### src/rtl/apb_ms_pkg.sv
// rtl/apb_ms_pkg.sv - shared FSM state and request payload types for apb_master_ms
package apb_ms_pkg;

    // Widest configuration the queued payload can carry; narrower builds zero-fill the top bits.
    localparam int MAX_AW = 64;
    localparam int MAX_DW = 128;
    localparam int MAX_SW = MAX_DW / 8;

    typedef enum logic [1:0] {
        ST_IDLE   = 2'd0,
        ST_SETUP  = 2'd1,
        ST_ACCESS = 2'd2,
        ST_RESP   = 2'd3
    } apb_ms_state_t;

    typedef struct packed {
        logic [MAX_AW-1:0] addr;
        logic [MAX_DW-1:0] wdata;
        logic              write;
        logic [MAX_SW-1:0] strb;
        logic [2:0]        prot;
    } apb_ms_req_t;

endpackage

### src/rtl/apb_master_ms_if.sv
// rtl/apb_master_ms_if.sv - request/response and APB bus bundle with master/slave modports
interface apb_master_ms_if #(
    parameter int ADDR_WIDTH = 32,
    parameter int DATA_WIDTH = 32,
    parameter int NUM_SLAVES = 4
) ();

    logic                             req_valid;
    logic                             req_ready;
    logic [ADDR_WIDTH-1:0]            req_addr;
    logic [DATA_WIDTH-1:0]            req_wdata;
    logic                             req_write;
    logic [DATA_WIDTH/8-1:0]          req_strb;
    logic [2:0]                       req_prot;

    logic                             rsp_valid;
    logic                             rsp_ready;
    logic [DATA_WIDTH-1:0]            rsp_rdata;
    logic                             rsp_error;

    logic [ADDR_WIDTH-1:0]            paddr;
    logic [DATA_WIDTH-1:0]            pwdata;
    logic                             pwrite;
    logic                             penable;
    logic [DATA_WIDTH/8-1:0]          pstrb;
    logic [2:0]                       pprot;
    logic [NUM_SLAVES-1:0]            psel;
    logic [NUM_SLAVES*DATA_WIDTH-1:0] prdata;
    logic [NUM_SLAVES-1:0]            pready;
    logic [NUM_SLAVES-1:0]            pslverr;

    modport master (
        input  req_valid, req_addr, req_wdata, req_write, req_strb, req_prot,
        output req_ready,
        output rsp_valid, rsp_rdata, rsp_error,
        input  rsp_ready,
        output paddr, pwdata, pwrite, penable, pstrb, pprot, psel,
        input  prdata, pready, pslverr
    );

    modport slave (
        output req_valid, req_addr, req_wdata, req_write, req_strb, req_prot,
        input  req_ready,
        input  rsp_valid, rsp_rdata, rsp_error,
        output rsp_ready,
        input  paddr, pwdata, pwrite, penable, pstrb, pprot, psel,
        output prdata, pready, pslverr
    );

endinterface

### src/rtl/apb_ms_req_fifo.sv
// rtl/apb_ms_req_fifo.sv - request queue with extra-bit pointers for full/empty
module apb_ms_req_fifo
    import apb_ms_pkg::*;
#(
    parameter int FIFO_DEPTH = 4
) (
    input  logic        clk,
    input  logic        rst,
    input  logic        push,
    input  apb_ms_req_t din,
    input  logic        pop,
    output apb_ms_req_t dout,
    output logic        full,
    output logic        empty
);

    localparam int PW = $clog2(FIFO_DEPTH);

    apb_ms_req_t mem_q [FIFO_DEPTH];
    apb_ms_req_t mem_d [FIFO_DEPTH];
    logic [PW:0] wr_ptr_q, wr_ptr_d;
    logic [PW:0] rd_ptr_q, rd_ptr_d;
    logic        do_push;
    logic        do_pop;

    assign empty   = (wr_ptr_q == rd_ptr_q);
    assign full    = (wr_ptr_q[PW] != rd_ptr_q[PW]) && (wr_ptr_q[PW-1:0] == rd_ptr_q[PW-1:0]);
    assign dout    = mem_q[rd_ptr_q[PW-1:0]];
    assign do_push = push && !full;
    assign do_pop  = pop && !empty;

    // Next pointers and payload write; the index bits wrap naturally modulo the depth
    always_comb begin
        mem_d    = mem_q;
        wr_ptr_d = wr_ptr_q;
        rd_ptr_d = rd_ptr_q;
        if (do_push) begin
            mem_d[wr_ptr_q[PW-1:0]] = din;
            wr_ptr_d                = wr_ptr_q + 1'b1;
        end
        if (do_pop) begin
            rd_ptr_d = rd_ptr_q + 1'b1;
        end
    end

    // Pointer registers; clearing them is what empties the queue
    always_ff @(posedge clk) begin
        if (rst) begin
            wr_ptr_q <= '0;
            rd_ptr_q <= '0;
        end else begin
            wr_ptr_q <= wr_ptr_d;
            rd_ptr_q <= rd_ptr_d;
        end
    end

    // Payload storage needs no reset; only entries between the pointers are ever read
    always_ff @(posedge clk) begin
        mem_q <= mem_d;
    end

endmodule

### src/rtl/apb_master_ms.sv
// rtl/apb_master_ms.sv - queued APB master, multi-slave; APB_MASTER_MS_TIMEOUT_EN adds an ACCESS timeout
module apb_master_ms
    import apb_ms_pkg::*;
#(
    parameter int ADDR_WIDTH     = 32,
    parameter int DATA_WIDTH     = 32,
    parameter int NUM_SLAVES     = 4,
    parameter int FIFO_DEPTH     = 4,
    parameter int TIMEOUT_CYCLES = 16
) (
    input  logic            pclk,
    input  logic            preset,
    apb_master_ms_if.master bus
);

    localparam int SW = $clog2(NUM_SLAVES);
    localparam int BW = DATA_WIDTH / 8;

    apb_ms_state_t         state_q, state_d;
    logic [ADDR_WIDTH-1:0] paddr_q, paddr_d;
    logic [DATA_WIDTH-1:0] pwdata_q, pwdata_d;
    logic                  pwrite_q, pwrite_d;
    logic [BW-1:0]         pstrb_q, pstrb_d;
    logic [2:0]            pprot_q, pprot_d;
    logic [DATA_WIDTH-1:0] rsp_rdata_q, rsp_rdata_d;
    logic                  rsp_error_q, rsp_error_d;

    apb_ms_req_t           fifo_din, fifo_dout;
    logic                  fifo_push, fifo_pop, fifo_full, fifo_empty;
    logic [SW-1:0]         sel_idx;
    logic                  sel_ready, sel_err;
    logic [DATA_WIDTH-1:0] sel_rdata;
    logic                  unused_head;

`ifdef APB_MASTER_MS_TIMEOUT_EN
    localparam int TW = $clog2(TIMEOUT_CYCLES + 1);
    logic [TW-1:0]         tmo_cnt_q, tmo_cnt_d;
`else
    localparam int unused_timeout_cycles = TIMEOUT_CYCLES;
`endif

    // Widen the incoming request into the shared payload format
    always_comb begin
        fifo_din.addr  = MAX_AW'(bus.req_addr);
        fifo_din.wdata = MAX_DW'(bus.req_wdata);
        fifo_din.write = bus.req_write;
        fifo_din.strb  = MAX_SW'(bus.req_strb);
        fifo_din.prot  = bus.req_prot;
    end

    assign fifo_push     = bus.req_valid && !fifo_full;
    assign bus.req_ready = !fifo_full;
    assign unused_head   = ^fifo_dout;

    apb_ms_req_fifo #(.FIFO_DEPTH(FIFO_DEPTH)) u_req_fifo (
        .clk   (pclk),
        .rst   (preset),
        .push  (fifo_push),
        .din   (fifo_din),
        .pop   (fifo_pop),
        .dout  (fifo_dout),
        .full  (fifo_full),
        .empty (fifo_empty)
    );

    // Only the addressed slave's handshake, error and data are looked at
    assign sel_idx   = paddr_q[ADDR_WIDTH-1 -: SW];
    assign sel_ready = bus.pready[sel_idx];
    assign sel_err   = bus.pslverr[sel_idx];
    assign sel_rdata = bus.prdata[int'(sel_idx)*DATA_WIDTH +: DATA_WIDTH];

    // Transfer sequencing; a pop in IDLE or RESP loads the next request's bus fields
    always_comb begin
        state_d     = state_q;
        paddr_d     = paddr_q;
        pwdata_d    = pwdata_q;
        pwrite_d    = pwrite_q;
        pstrb_d     = pstrb_q;
        pprot_d     = pprot_q;
        rsp_rdata_d = rsp_rdata_q;
        rsp_error_d = rsp_error_q;
        fifo_pop    = 1'b0;
`ifdef APB_MASTER_MS_TIMEOUT_EN
        tmo_cnt_d   = tmo_cnt_q;
`endif
        case (state_q)
            ST_IDLE: begin
                if (!fifo_empty) begin
                    fifo_pop = 1'b1;
                    state_d  = ST_SETUP;
                end
            end
            ST_SETUP: begin
                state_d = ST_ACCESS;
`ifdef APB_MASTER_MS_TIMEOUT_EN
                tmo_cnt_d = '0;
`endif
            end
            ST_ACCESS: begin
                if (sel_ready) begin
                    rsp_rdata_d = pwrite_q ? '0 : sel_rdata;
                    rsp_error_d = sel_err;
                    state_d     = ST_RESP;
                end
`ifdef APB_MASTER_MS_TIMEOUT_EN
                else if (tmo_cnt_q == TW'(TIMEOUT_CYCLES - 1)) begin
                    rsp_rdata_d = '0;
                    rsp_error_d = 1'b1;
                    state_d     = ST_RESP;
                end else begin
                    tmo_cnt_d = tmo_cnt_q + 1'b1;
                end
`endif
            end
            ST_RESP: begin
                if (bus.rsp_ready) begin
                    if (!fifo_empty) begin
                        fifo_pop = 1'b1;
                        state_d  = ST_SETUP;
                    end else begin
                        state_d = ST_IDLE;
                    end
                end
            end
            default: state_d = ST_IDLE;
        endcase
        if (fifo_pop) begin
            paddr_d  = ADDR_WIDTH'(fifo_dout.addr);
            pwdata_d = DATA_WIDTH'(fifo_dout.wdata);
            pwrite_d = fifo_dout.write;
            pstrb_d  = fifo_dout.write ? BW'(fifo_dout.strb) : '0;
            pprot_d  = fifo_dout.prot;
        end
    end

    // State and registered bus/response fields
    always_ff @(posedge pclk) begin
        if (preset) begin
            state_q     <= ST_IDLE;
            paddr_q     <= '0;
            pwdata_q    <= '0;
            pwrite_q    <= 1'b0;
            pstrb_q     <= '0;
            pprot_q     <= '0;
            rsp_rdata_q <= '0;
            rsp_error_q <= 1'b0;
        end else begin
            state_q     <= state_d;
            paddr_q     <= paddr_d;
            pwdata_q    <= pwdata_d;
            pwrite_q    <= pwrite_d;
            pstrb_q     <= pstrb_d;
            pprot_q     <= pprot_d;
            rsp_rdata_q <= rsp_rdata_d;
            rsp_error_q <= rsp_error_d;
        end
    end

`ifdef APB_MASTER_MS_TIMEOUT_EN
    // ACCESS-cycle counter, only meaningful while waiting in ACCESS
    always_ff @(posedge pclk) begin
        if (preset) begin
            tmo_cnt_q <= '0;
        end else begin
            tmo_cnt_q <= tmo_cnt_d;
        end
    end
`endif

    // One-hot select for the addressed slave during SETUP and ACCESS
    always_comb begin
        bus.psel = '0;
        if (state_q == ST_SETUP || state_q == ST_ACCESS) begin
            bus.psel[sel_idx] = 1'b1;
        end
    end

    assign bus.penable   = (state_q == ST_ACCESS);
    assign bus.rsp_valid = (state_q == ST_RESP);
    assign bus.paddr     = paddr_q;
    assign bus.pwdata    = pwdata_q;
    assign bus.pwrite    = pwrite_q;
    assign bus.pstrb     = pstrb_q;
    assign bus.pprot     = pprot_q;
    assign bus.rsp_rdata = rsp_rdata_q;
    assign bus.rsp_error = rsp_error_q;

endmodule

### src/flat_wrapper.sv
// flat-port wrapper written by rule: the top's interface ports become plain ports
module apb_master_ms_flat import apb_ms_pkg::*;
#(
    parameter int ADDR_WIDTH     = 32,
    parameter int DATA_WIDTH     = 32,
    parameter int NUM_SLAVES     = 4,
    parameter int FIFO_DEPTH     = 4,
    parameter int TIMEOUT_CYCLES = 16
)
  (pclk, preset, bus_req_valid, bus_req_addr, bus_req_wdata, bus_req_write, bus_req_strb, bus_req_prot, bus_req_ready, bus_rsp_valid, bus_rsp_rdata, bus_rsp_error, bus_rsp_ready, bus_paddr, bus_pwdata, bus_pwrite, bus_penable, bus_pstrb, bus_pprot, bus_psel, bus_prdata, bus_pready, bus_pslverr);
  apb_master_ms_if #(.ADDR_WIDTH(ADDR_WIDTH), .DATA_WIDTH(DATA_WIDTH), .NUM_SLAVES(NUM_SLAVES)) bus_i ();
  input  logic pclk;
  input  logic preset;
  input wire logic [$bits(bus_i.req_valid)-1:0] bus_req_valid;
  input wire logic [$bits(bus_i.req_addr)-1:0] bus_req_addr;
  input wire logic [$bits(bus_i.req_wdata)-1:0] bus_req_wdata;
  input wire logic [$bits(bus_i.req_write)-1:0] bus_req_write;
  input wire logic [$bits(bus_i.req_strb)-1:0] bus_req_strb;
  input wire logic [$bits(bus_i.req_prot)-1:0] bus_req_prot;
  output wire logic [$bits(bus_i.req_ready)-1:0] bus_req_ready;
  output wire logic [$bits(bus_i.rsp_valid)-1:0] bus_rsp_valid;
  output wire logic [$bits(bus_i.rsp_rdata)-1:0] bus_rsp_rdata;
  output wire logic [$bits(bus_i.rsp_error)-1:0] bus_rsp_error;
  input wire logic [$bits(bus_i.rsp_ready)-1:0] bus_rsp_ready;
  output wire logic [$bits(bus_i.paddr)-1:0] bus_paddr;
  output wire logic [$bits(bus_i.pwdata)-1:0] bus_pwdata;
  output wire logic [$bits(bus_i.pwrite)-1:0] bus_pwrite;
  output wire logic [$bits(bus_i.penable)-1:0] bus_penable;
  output wire logic [$bits(bus_i.pstrb)-1:0] bus_pstrb;
  output wire logic [$bits(bus_i.pprot)-1:0] bus_pprot;
  output wire logic [$bits(bus_i.psel)-1:0] bus_psel;
  input wire logic [$bits(bus_i.prdata)-1:0] bus_prdata;
  input wire logic [$bits(bus_i.pready)-1:0] bus_pready;
  input wire logic [$bits(bus_i.pslverr)-1:0] bus_pslverr;
  assign bus_i.req_valid = bus_req_valid;
  assign bus_i.req_addr = bus_req_addr;
  assign bus_i.req_wdata = bus_req_wdata;
  assign bus_i.req_write = bus_req_write;
  assign bus_i.req_strb = bus_req_strb;
  assign bus_i.req_prot = bus_req_prot;
  assign bus_req_ready = bus_i.req_ready;
  assign bus_rsp_valid = bus_i.rsp_valid;
  assign bus_rsp_rdata = bus_i.rsp_rdata;
  assign bus_rsp_error = bus_i.rsp_error;
  assign bus_i.rsp_ready = bus_rsp_ready;
  assign bus_paddr = bus_i.paddr;
  assign bus_pwdata = bus_i.pwdata;
  assign bus_pwrite = bus_i.pwrite;
  assign bus_penable = bus_i.penable;
  assign bus_pstrb = bus_i.pstrb;
  assign bus_pprot = bus_i.pprot;
  assign bus_psel = bus_i.psel;
  assign bus_i.prdata = bus_prdata;
  assign bus_i.pready = bus_pready;
  assign bus_i.pslverr = bus_pslverr;
  apb_master_ms #(.ADDR_WIDTH(ADDR_WIDTH), .DATA_WIDTH(DATA_WIDTH), .NUM_SLAVES(NUM_SLAVES), .FIFO_DEPTH(FIFO_DEPTH), .TIMEOUT_CYCLES(TIMEOUT_CYCLES)) u_core (.pclk(pclk), .preset(preset), .bus(bus_i));
endmodule
### config.mk
export PLATFORM = asap7
export DESIGN_NAME = apb_master_ms_flat
export DESIGN_NICKNAME = d
export VERILOG_FILES = /design/src/rtl/apb_ms_pkg.sv /design/src/rtl/apb_master_ms_if.sv /design/src/rtl/apb_ms_req_fifo.sv /design/src/rtl/apb_master_ms.sv /design/src/flat_wrapper.sv
export SDC_FILE = /design/constraint.sdc
export NUM_CORES = 1
export LEC_CHECK = 0
export BUFFER_PORTS_ARGS = -buffer_cell BUFx2_ASAP7_75t_R
export CORE_UTILIZATION = 38
export CORNER = WC
export DETAILED_ROUTE_END_ITERATION = 8
export PLACE_DENSITY = 0.65
export SYNTH_ARGS = -nofsm -noshare
export SYNTH_HDL_FRONTEND = slang
export SYNTH_HIERARCHICAL = 1
export SYNTH_MINIMUM_KEEP_SIZE = 0
export SYNTH_SLANG_ARGS = --single-unit
### constraint.sdc
# times in ps, capacitances in fF
create_clock -name pclk -period 1340 [get_ports pclk]
set_input_delay 134 -clock pclk [delete_from_list [all_inputs] [get_ports pclk]]
set_output_delay 134 -clock pclk [all_outputs]
set_load 5 [all_outputs]
==> results of run 1 <==
-- worst min path at each step --
stage / startpoint / to / slack, ps / depth (start not counted)
after floorplan: u_core/bus.rsp_rdata[31] / u_core/bus.rsp_rdata[31] / 89 / 2
after global placement: u_core/bus.rsp_rdata[8] / u_core/bus.rsp_rdata[8] / 91 / 2
after detailed placement: u_core/bus.rsp_rdata[24] / u_core/bus.rsp_rdata[24] / 92 / 2
after CTS: bus_req_wdata[7] / u_core/u_req_fifo/mem_q[663] / 28 / 2
after global routing: bus_req_wdata[3] / u_core/u_req_fifo/mem_q[659] / 26 / 2
final: bus_req_strb[1] / u_core/u_req_fifo/mem_q[640] / 35 / 2
-- report_power, final --
group	internal (uW)	total [uW]	switching [uW]	leakage, uW
logic	251	510	257	2.30
registers	458	510	50.6	1.17
clock network	127	227	99.5	0.227
-- per-layer routing --
| layer | vias up | wire length, um |
|---|---|---|
| M1 | 8095 | - |
| M2 | 11100 | 2730 |
| M3 | 1201 | 3240 |
| M4 | 223 | 655 |
| M5 | 2 | 360 |
| M6 | 0 | 0 |
| M7 | - | 0 |
-- layout make-up --
type | count | area (um^2) | share of cell area
inverters | 404 | 17.8 | 0.0576
multi-input cells | 1372 | 130 | 0.420
flip-flops and latches | 401 | 117 | 0.378
clock inverters | 6 | 0.467 | 0.00151
well taps | 258 | 7.52 | 0.0243
clock buffers | 38 | 10.2 | 0.0331
repair buffers | 346 | 26.4 | 0.0852
-- flip-flops by register name, summed over array words and instances (netlist names) --
signal and count:
u_core/u_req_fifo/rd_ptr_q 3, u_core/bus.paddr 32, u_core/u_req_fifo/mem_q 288, u_core/bus.rsp_error 1, u_core/bus.pstrb 4, u_core/bus.pprot 3
u_core/bus.pwdata 32, u_core/u_req_fifo/wr_ptr_q 3, u_core/bus.pwrite 1, u_core/state_q 2, u_core/bus.rsp_rdata 32
-- stage by stage --
| step | cells | cell area (um^2) | total power, uW |
|---|---|---|---|
| 6_report | 2825 | 309 | 1250 |
| 5_1_grt | 2825 | 309 | 1290 |
| 4_1_cts | 2823 | 309 | 1250 |
| 3_5_place_dp | 2779 | 298 | 1030 |
| 3_3_place_gp | 2779 | 298 | 1020 |
| 2_1_floorplan | 2519 | 298 | 1020 |
-- critical path, cell delays in order (launching register included) --
cell and delay [ps]:
DFFHQNx3 195, XOR2x2 85, OR3x1 63, INVx4 117, INVx1 47, AND2x2 53
AND3x1 97, NAND2x2 170, BUFx2 155, AO21x1 57
==> qor.csv, run 1 <==
metric;value;unit
Ports;324;
largest net degree at the start of global routing;111;
Hold Path Class;in -> reg;
worst slack, placed;262;ps
Top Usage Layer GRT;M2;
clk_skew;14.6;ps
M3 global-route usage;0.181;
R2R cell count;9;
total of max-cap violations;0;
Setup crit start;u_core/u_req_fifo/rd_ptr_q[1];
share of post-route cells with drive strength above 1;0.330;
ANT cells;0;
CP Launch Type;flip-flop;
M2 capacity usage during global routing;0.202;
final core occ;0.398;
status;complete, no violations;
first-pass GRT wire length;10.4;mm
Core Region;778;um^2
All-Layer GR Usage;0.0892;
ANT nets after route;0;
min cycle time layout;1093;ps
routability cong.;0.568;
Fmax;915;MHz
Leak Pwr;3.69;uW
Layout area overhead;3.89;%
commonest non-fill, non-tap cell in the layout;INVx1;
CTS tree;built;
Initial DRT Pass Iterations;4;
Clock Tree Buf Depth;3;
# setup viols final;0;
syn avg cell area;0.118;um^2
root buffer cell;BUFx8;
required time of the critical path;1447;ps
Final WS setup;247;ps
R2R Setup Slk;247;ps
Final Hold Viols;0;
Routed WL per cell;2.48;um
most frequent cells in the layout;INVx1, DFFHQNx1, BUFx2;
RSZ-0062 raised after global routing;false;
worst skew pair latency;137;ps
IR drop worst, VDD;1330;uV
Worst-Margin Slew;300;ps
CP arrival;1200;ps
clk slew on worst S/H paths;24;ps
DP HPWL;4.42;mm
Rows;103;
FF-to-FF End;u_core/u_req_fifo/mem_q[470];
1st-iter DRT viols;459;
Initial Utilization;0.383;
Fin Setup TNS;0;ps
CTS resizes;0;
Rel. slew slack;0.0618;
Crit. End Element;flip-flop;
via count;20600;
cts hold-fix bufs;0;
# DRC;0;
Cells after Synth;2520;
port bufs;323;
hold_ws;35.3;ps
crit-path max FO;76;
die area;900;um^2
power per cell area;4030;nW/um^2
Post CTS Setup Buffer Count;0;
FF-to-FF Start;u_core/u_req_fifo/rd_ptr_q[1];
vias per inst;7.31;
vias in the first global route;19300;
final WL;6.99;mm
H-tree depth;1;
Die Span X;30.0;um
synthesized area;298;um^2
fin crit share;0.816;
Final #Nets;2761;
Num CTS Buffers;24;
warnings from Yosys;34;
GR Layer Usage M4;0.0258;
Slew Viols, Final;0;
total grt overflow;0;
height of the die;30.0;um
Fillers;3725;
CP endpoint;u_core/u_req_fifo/mem_q[470];
clock sink total;401;
WS Path Type;reg -> reg;
Note: power is estimated with default switching activity, not from simulation.
==> inputs of run 2 (changes only) <==
--- a/config.mk
+++ b/config.mk
@@ -9,7 +9,7 @@
 export CORE_UTILIZATION = 38
 export CORNER = WC
 export DETAILED_ROUTE_END_ITERATION = 8
-export PLACE_DENSITY = 0.65
+export PLACE_DENSITY = 0.67
 export SYNTH_ARGS = -nofsm -noshare
 export SYNTH_HDL_FRONTEND = slang
 export SYNTH_HIERARCHICAL = 1
==> constraint.sdc (replaced) <==
# times in ps, capacitances in fF
create_clock -name pclk -period 960 [get_ports pclk]
set_input_delay 96 -clock pclk [delete_from_list [all_inputs] [get_ports pclk]]
set_output_delay 96 -clock pclk [all_outputs]
set_load 5 [all_outputs]
==> run 2 against run 1 <==
  * Power grew 41%
  * Sequential share of layout area shrank 0.77 points
  * Clock-buffer cell count grew 1
  * Clock skew grew 2.6 ps
==> qor.csv, run 2 (synthesized netlist as in run 1, its figures left out) <==
metric;value;unit;change
status;complete, no violations;;
min cycle time layout;786;ps;-308 ps
CP Launch Type;flip-flop;;
Hold Path Class;in -> reg;;
H-tree depth;1;;unchanged
# setup viols final;0;;unchanged
via count;21200;;+2.8%
clock sink total;401;;unchanged
cts hold-fix bufs;72;;+72
Fin Setup TNS;0;ps;unchanged
first-pass GRT wire length;10.7;mm;+2.8%
fin crit share;0.818;;+0.00236
total of max-cap violations;0;;unchanged
die area;900;um^2;unchanged
Hold Path Depth;3;;+1
Hold Path Sink;u_core/u_req_fifo/mem_q[799];;
WS Path Type;reg -> reg;;
FF-to-FF Start;u_core/u_req_fifo/wr_ptr_q[0];;
clk_skew;17.2;ps;+2.64 ps
Leak Pwr;3.77;uW;+2.1%
GR Layer Usage M4;0.0237;;-0.00205
total grt overflow;0;;unchanged
Fillers;3786;;+1.6%
Die Span X;30.0;um;unchanged
routability cong.;0.572;;+0.62%
Worst-Margin Slew;298;ps;-2.65 ps
Fmax;1270;MHz;+39%
Initial DRT Pass Iterations;4;;unchanged
Int Pwr;1180;uW;+41%
R2R Setup Slk;174;ps;-72 ps
most frequent cells in the layout;BUFx2, INVx1, DFFHQNx1;;
crit-path max FO;42;;-45%
1st-iter DRT viols;536;;+17%
CTS tree;built;;
required time of the critical path;1072;ps;-375 ps
combinational share of power;0.410;;about the same
M3 global-route usage;0.190;;+0.00925
worst path buffer plus inverter count;3;;unchanged
Slowest-stage cell, CP;NAND2x2;;
port bufs;323;;unchanged
root buffer cell;BUFx8;;
Clock Tree Buf Depth;3;;unchanged
power per cell area;5590;nW/um^2;+39%
hold_ws;14.4;ps;-20.9 ps
height of the die;30.0;um;unchanged
final WL;7.13;mm;+1.9%
commonest non-fill, non-tap cell in the layout;BUFx2;;
DP HPWL;4.42;mm;about the same
vias in the first global route;19800;;+2.4%
Slew Viols, Final;0;;unchanged
Post CTS Setup Buffer Count;0;;unchanged
worst skew pair latency;145;ps;+8 ps
Crit. End Element;flip-flop;;
# DRC;0;;unchanged
Ports;324;;unchanged
FF-to-FF End;u_core/u_req_fifo/mem_q[459];;
crit-path cells;XOR2x2, OR3x1, INVx4, INVx1, AND2x2, AND3x1, NAND2x2, BUFx5, AO21x1;;
flip-flop count of the largest register after layout;288;;unchanged
Num CTS Buffers;25;;+4.2%
Rows;103;;unchanged
CTS resizes;0;;unchanged
ANT nets after route;0;;unchanged
Rel. slew slack;0.0701;;+0.00829
largest net degree at the start of global routing;95;;-14%
Final #Nets;2838;;+2.8%
Post-DP Area;299;um^2;+0.24%
CP arrival;898;ps;-303 ps
final instance area;316;um^2;+2.1%
clock share of power;0.189;;+0.007
share of post-route cells with drive strength above 1;0.350;;+0.0201
Routed WL per cell;2.45;um;-0.86%
Top Usage Layer GRT;M2;;
Hold Crit Start;bus_req_addr[15];;
P_sw;582;uW;+43%
IR drop worst, VDD;2040;uV;+53%
Initial Utilization;0.383;;unchanged
Top delay family on crit path;simple AND/OR/NAND/NOR gates;;
RSZ-0062 raised after global routing;false;;
Worst path max stage delay;116;ps;-79 ps
vias per inst;7.31;;about the same
clk slew on worst S/H paths;25;ps;about the same
Core Region;778;um^2;unchanged
All-Layer GR Usage;0.0913;;+0.00211
Largest Register;u_core/u_req_fifo/mem_q;;
ANT cells;0;;unchanged
Layout area overhead;6.05;%;
M2 capacity usage during global routing;0.211;;+0.00904
Final Hold Viols;0;;unchanged
sw frac;0.330;;+0.00342
Flop pwr share;0.401;;-0.008
R2R cell count;9;;unchanged
==> run 2: cell count changes in the layout (fill, tap and decap cells not counted), sizes merged <==
cell and delta:
INV -2, CKINVDC +3, BUF +77
==> run 2: area by class of cell <==
cell class,count,area [um^2],area share
multi-input cells,1372,130,0.412
repair buffers,422,31.5,0.0996
well taps,258,7.52,0.0238
inverters,404,17.8,0.0565
clock inverters,7,1.52,0.00480
clock buffers,39,10.5,0.0333
flip-flops and latches,401,117,0.370
==> run 2: worst max-delay path by stage <==
stage	slack, ps	cells after the start	from	to
global placement	198	8	u_core/u_req_fifo/rd_ptr_q[1]	u_core/bus.paddr[17]
detailed placement	188	8	u_core/u_req_fifo/rd_ptr_q[1]	u_core/bus.paddr[17]
finish	174	9	u_core/u_req_fifo/wr_ptr_q[0]	u_core/u_req_fifo/mem_q[459]
floorplan	279	15	u_core/u_req_fifo/wr_ptr_q[1]	u_core/u_req_fifo/mem_q[152]
CTS	175	8	u_core/u_req_fifo/rd_ptr_q[1]	u_core/bus.paddr[17]
global route	152	9	u_core/u_req_fifo/wr_ptr_q[2]	u_core/u_req_fifo/mem_q[459]
==> run 2: power by group through the flow <==
stage	logic (uW)	registers, uW	clock network, uW
final	724	707	334
after floorplan	722	706	0
after global routing	757	714	349
after detailed placement	716	721	0
after global placement	710	720	0
after CTS	724	707	337
==> run 2: stage by stage <==
stage | util | instances | power (uW) | setup slack [ps]
after global placement | 0.384 | 2785 | 1430 | 198
final | 0.406 | 2903 | 1760 | 174
after floorplan | - | 2519 | 1430 | 279
after CTS | 0.406 | 2903 | 1770 | 175
after detailed placement | 0.384 | 2785 | 1440 | 188
after global routing | 0.406 | 2903 | 1820 | 152
==> run 2: metal layers <==
metal | vias to the layer above | routed length (um)
M7 | - | 0
M4 | 242 | 681
M3 | 1334 | 3420
M1 | 8250 | -
M2 | 11400 | 2770
M6 | 0 | 0
M5 | 0 | 252
==> run 2: tightest hold or removal path, stage by stage <==
cell and delay [ps]:
BUFx2 23, BUFx2 31, AO21x1 32
==> inputs of run 3 (changes only) <==
==> constraint.sdc (replaced) <==
# times in ps, capacitances in fF
create_clock -name pclk -period 667 [get_ports pclk]
set_input_delay 66.7 -clock pclk [delete_from_list [all_inputs] [get_ports pclk]]
set_output_delay 66.7 -clock pclk [all_outputs]
set_load 5 [all_outputs]
==> run 3 against run 2 <==
  * The run now ends with slew limit unresolved
  * Die area unchanged
  * Critical path depth is 2 lower
  * Cell count is 3.0% higher
  * Core utilization grew 0.76 points
  * Hold slack lost 4.5 ps
  * Clock-buffer cell count grew 2
  * Register-to-register slack got worse by 160 ps
  * Global-route usage barely moved
  * First-iteration DRC count rose by 19%
  * Clock skew is 4.2 ps lower
  * Power rose by 43%
  * Flip-flop and latch count stayed put
  * Highest routed layer unchanged
==> qor.csv, run 3 (synthesized netlist as in run 1, its figures left out) <==
metric;value;unit;change
status;finished, violations left;;
violated checks;slew limit;;
Ports;324;;unchanged
Top delay family on crit path;buffers and inverters;;
1st-iter DRT viols;640;;+19%
ANT cells;0;;unchanged
hold_ws;9.87;ps;-4.51 ps
Clock Tree Buf Depth;3;;unchanged
crit-path max FO;106;;+150%
power per cell area;7840;nW/um^2;+40%
clk_skew;13.0;ps;-4.15 ps
CP Launch Type;flip-flop;;
Routed WL per cell;2.37;um;-3.4%
Slowest-stage cell, CP;BUFx5;;
H-tree depth;1;;unchanged
commonest non-fill, non-tap cell in the layout;BUFx2;;
vias in the first global route;19900;;+0.62%
vias per inst;7.19;;-1.7%
Fin Setup TNS;0;ps;unchanged
Worst path max stage delay;176;ps;+59 ps
Crit. End Element;flip-flop;;
clock sink total;401;;unchanged
Core Region;778;um^2;unchanged
Slew Viols, Final;19;;+19
# DRC;0;;unchanged
min cycle time layout;655;ps;-131 ps
routed wl M3;3.25;mm;-4.9%
CTS tree;built;;
total grt overflow;0;;unchanged
crit-path cells;BUFx6f, BUFx5, NAND2x1, OA211x2, AO21x1, OR2x2, OA211x2;;
height of the die;30.0;um;unchanged
share of post-route cells with drive strength above 1;0.371;;+0.0211
port bufs;323;;unchanged
fin crit share;0.982;;+0.164
total of max-cap violations;0;;unchanged
CP arrival;783;ps;-114 ps
Leak Pwr;3.87;uW;+2.6%
Hold Path Class;in -> reg;;
Fillers;3828;;+1.1%
clk slew on worst S/H paths;24;ps;about the same
All-Layer GR Usage;0.0910;;-0.000379
# setup viols final;0;;unchanged
Final Hold Viols;0;;unchanged
Num CTS Buffers;24;;-4.0%
worst path buffer plus inverter count;2;;-1
Fmax;1530;MHz;+20%
routability cong.;0.575;;+0.52%
Rows;103;;unchanged
Worst-Margin Slew;321;ps;+23.8 ps
RSZ-0062 raised after global routing;false;;
IR drop worst, VDD;2660;uV;+30%
Initial Utilization;0.383;;unchanged
flip-flop count of the largest register after layout;288;;unchanged
Max Used Layer;M5;;
M4 wire length;722;um;+6.0%
die area;900;um^2;unchanged
wl on M2;2.84;mm;+2.6%
Initial DRT Pass Iterations;4;;unchanged
most frequent cells in the layout;BUFx2, INVx1, DFFHQNx1;;
ANT nets after route;0;;unchanged
root buffer cell;BUFx8;;
Die Span X;30.0;um;unchanged
Final #Nets;2926;;+3.1%
final WL;7.09;mm;-0.53%
via count;21500;;+1.3%
Rel. slew slack;-0.00427;;-0.0744
WS Path Type;reg -> reg;;
Layout area overhead;8.04;%;
Crit path top cell by count;OA211x2;;
largest net degree at the start of global routing;107;;+13%
required time of the critical path;796;ps;-276 ps
worst skew pair latency;137;ps;-8 ps
Largest Register;u_core/u_req_fifo/mem_q;;
first-pass GRT wire length;10.7;mm;-0.25%
DP HPWL;4.53;mm;+2.5%
==> run 3: cell types whose count changed in the layout (fill, tap and decap cells not counted), moves of 2 or more <==
cell / delta
BUFx2: +81
BUFx4f: +2
BUFx6f: +3
BUFx3: +2
BUFx5: +2
==> run 3: area by class of cell <==
cell class	instances	area [um^2]	area share
multi-input combinational	1372	130	0.404
clock inverter	3	0.496	0.00154
sequential	401	117	0.364
inverter	404	17.9	0.0555
clock buffer	41	10.5	0.0326
timing repair buffer	511	38.4	0.119
tap	258	7.52	0.0234
==> run 3: metrics by stage <==
| step | instance area, um^2 | instances | worst slack (ps) | total power, uW | utilization |
|---|---|---|---|---|---|
| floorplan | 298 | 2519 | 13.3 | 2050 | - |
| global route | 322 | 2990 | 1.43 | 2600 | 0.414 |
| CTS | 322 | 2990 | 31.9 | 2530 | 0.414 |
| detailed placement | 300 | 2801 | 41.2 | 2070 | 0.386 |
| finish | 322 | 2990 | 12.2 | 2520 | 0.414 |
| global placement | 300 | 2801 | 46.3 | 2060 | 0.386 |
==> run 3: repair_timing <==
| action | CTS | global route |
|---|---|---|
| resized for setup | 0 | 3 |
| endpoints found under the setup margin | 0 | 31 |
| hold buffers | 145 | 0 |
| setup buffers | 0 | 0 |
| endpoints found under the hold margin | 276 | 0 |
==> run 3: worst register-to-register path, delay by kind of cell (launching register included) <==
kind / cells / stage delay [ps]
buffers and inverters: 2 / 306
AOI/OAI and AO/OA: 3 / 148
and+or+nand+nor: 2 / 97
DFF: 1 / 96
==> run 3: report_power, final <==
group / switching [uW] / leakage (uW) / internal [uW]
combinational: 537 / 2.47 / 514
clock: 200 / 0.229 / 259
sequential: 87.8 / 1.17 / 921
total: 825 / 3.87 / 1690
==> run 3: layer usage <==
metal / vias up / track usage
M1: 8425 / -
M6: 0 / 0
M3: 1402 / 0.179
M2: 11400 / 0.222
M4: 224 / 0.0222
M5: 0 / 0.0204
M7: - / 0
==> run 3: worst paths after layout <==
| kind | startpoint | depth (start not counted) | endpoint | slack [ps] |
|---|---|---|---|---|
| max | u_core/u_req_fifo/rd_ptr_q[1] | 7 | u_core/bus.paddr[14] | 12 |
| max reg2reg | u_core/u_req_fifo/rd_ptr_q[1] | 7 | u_core/bus.paddr[14] | 12 |
| min | bus_req_addr[13] | 4 | u_core/u_req_fifo/mem_q[373] | 10 |
| min reg2reg | u_core/bus.rsp_rdata[5] | 2 | u_core/bus.rsp_rdata[5] | 92 |
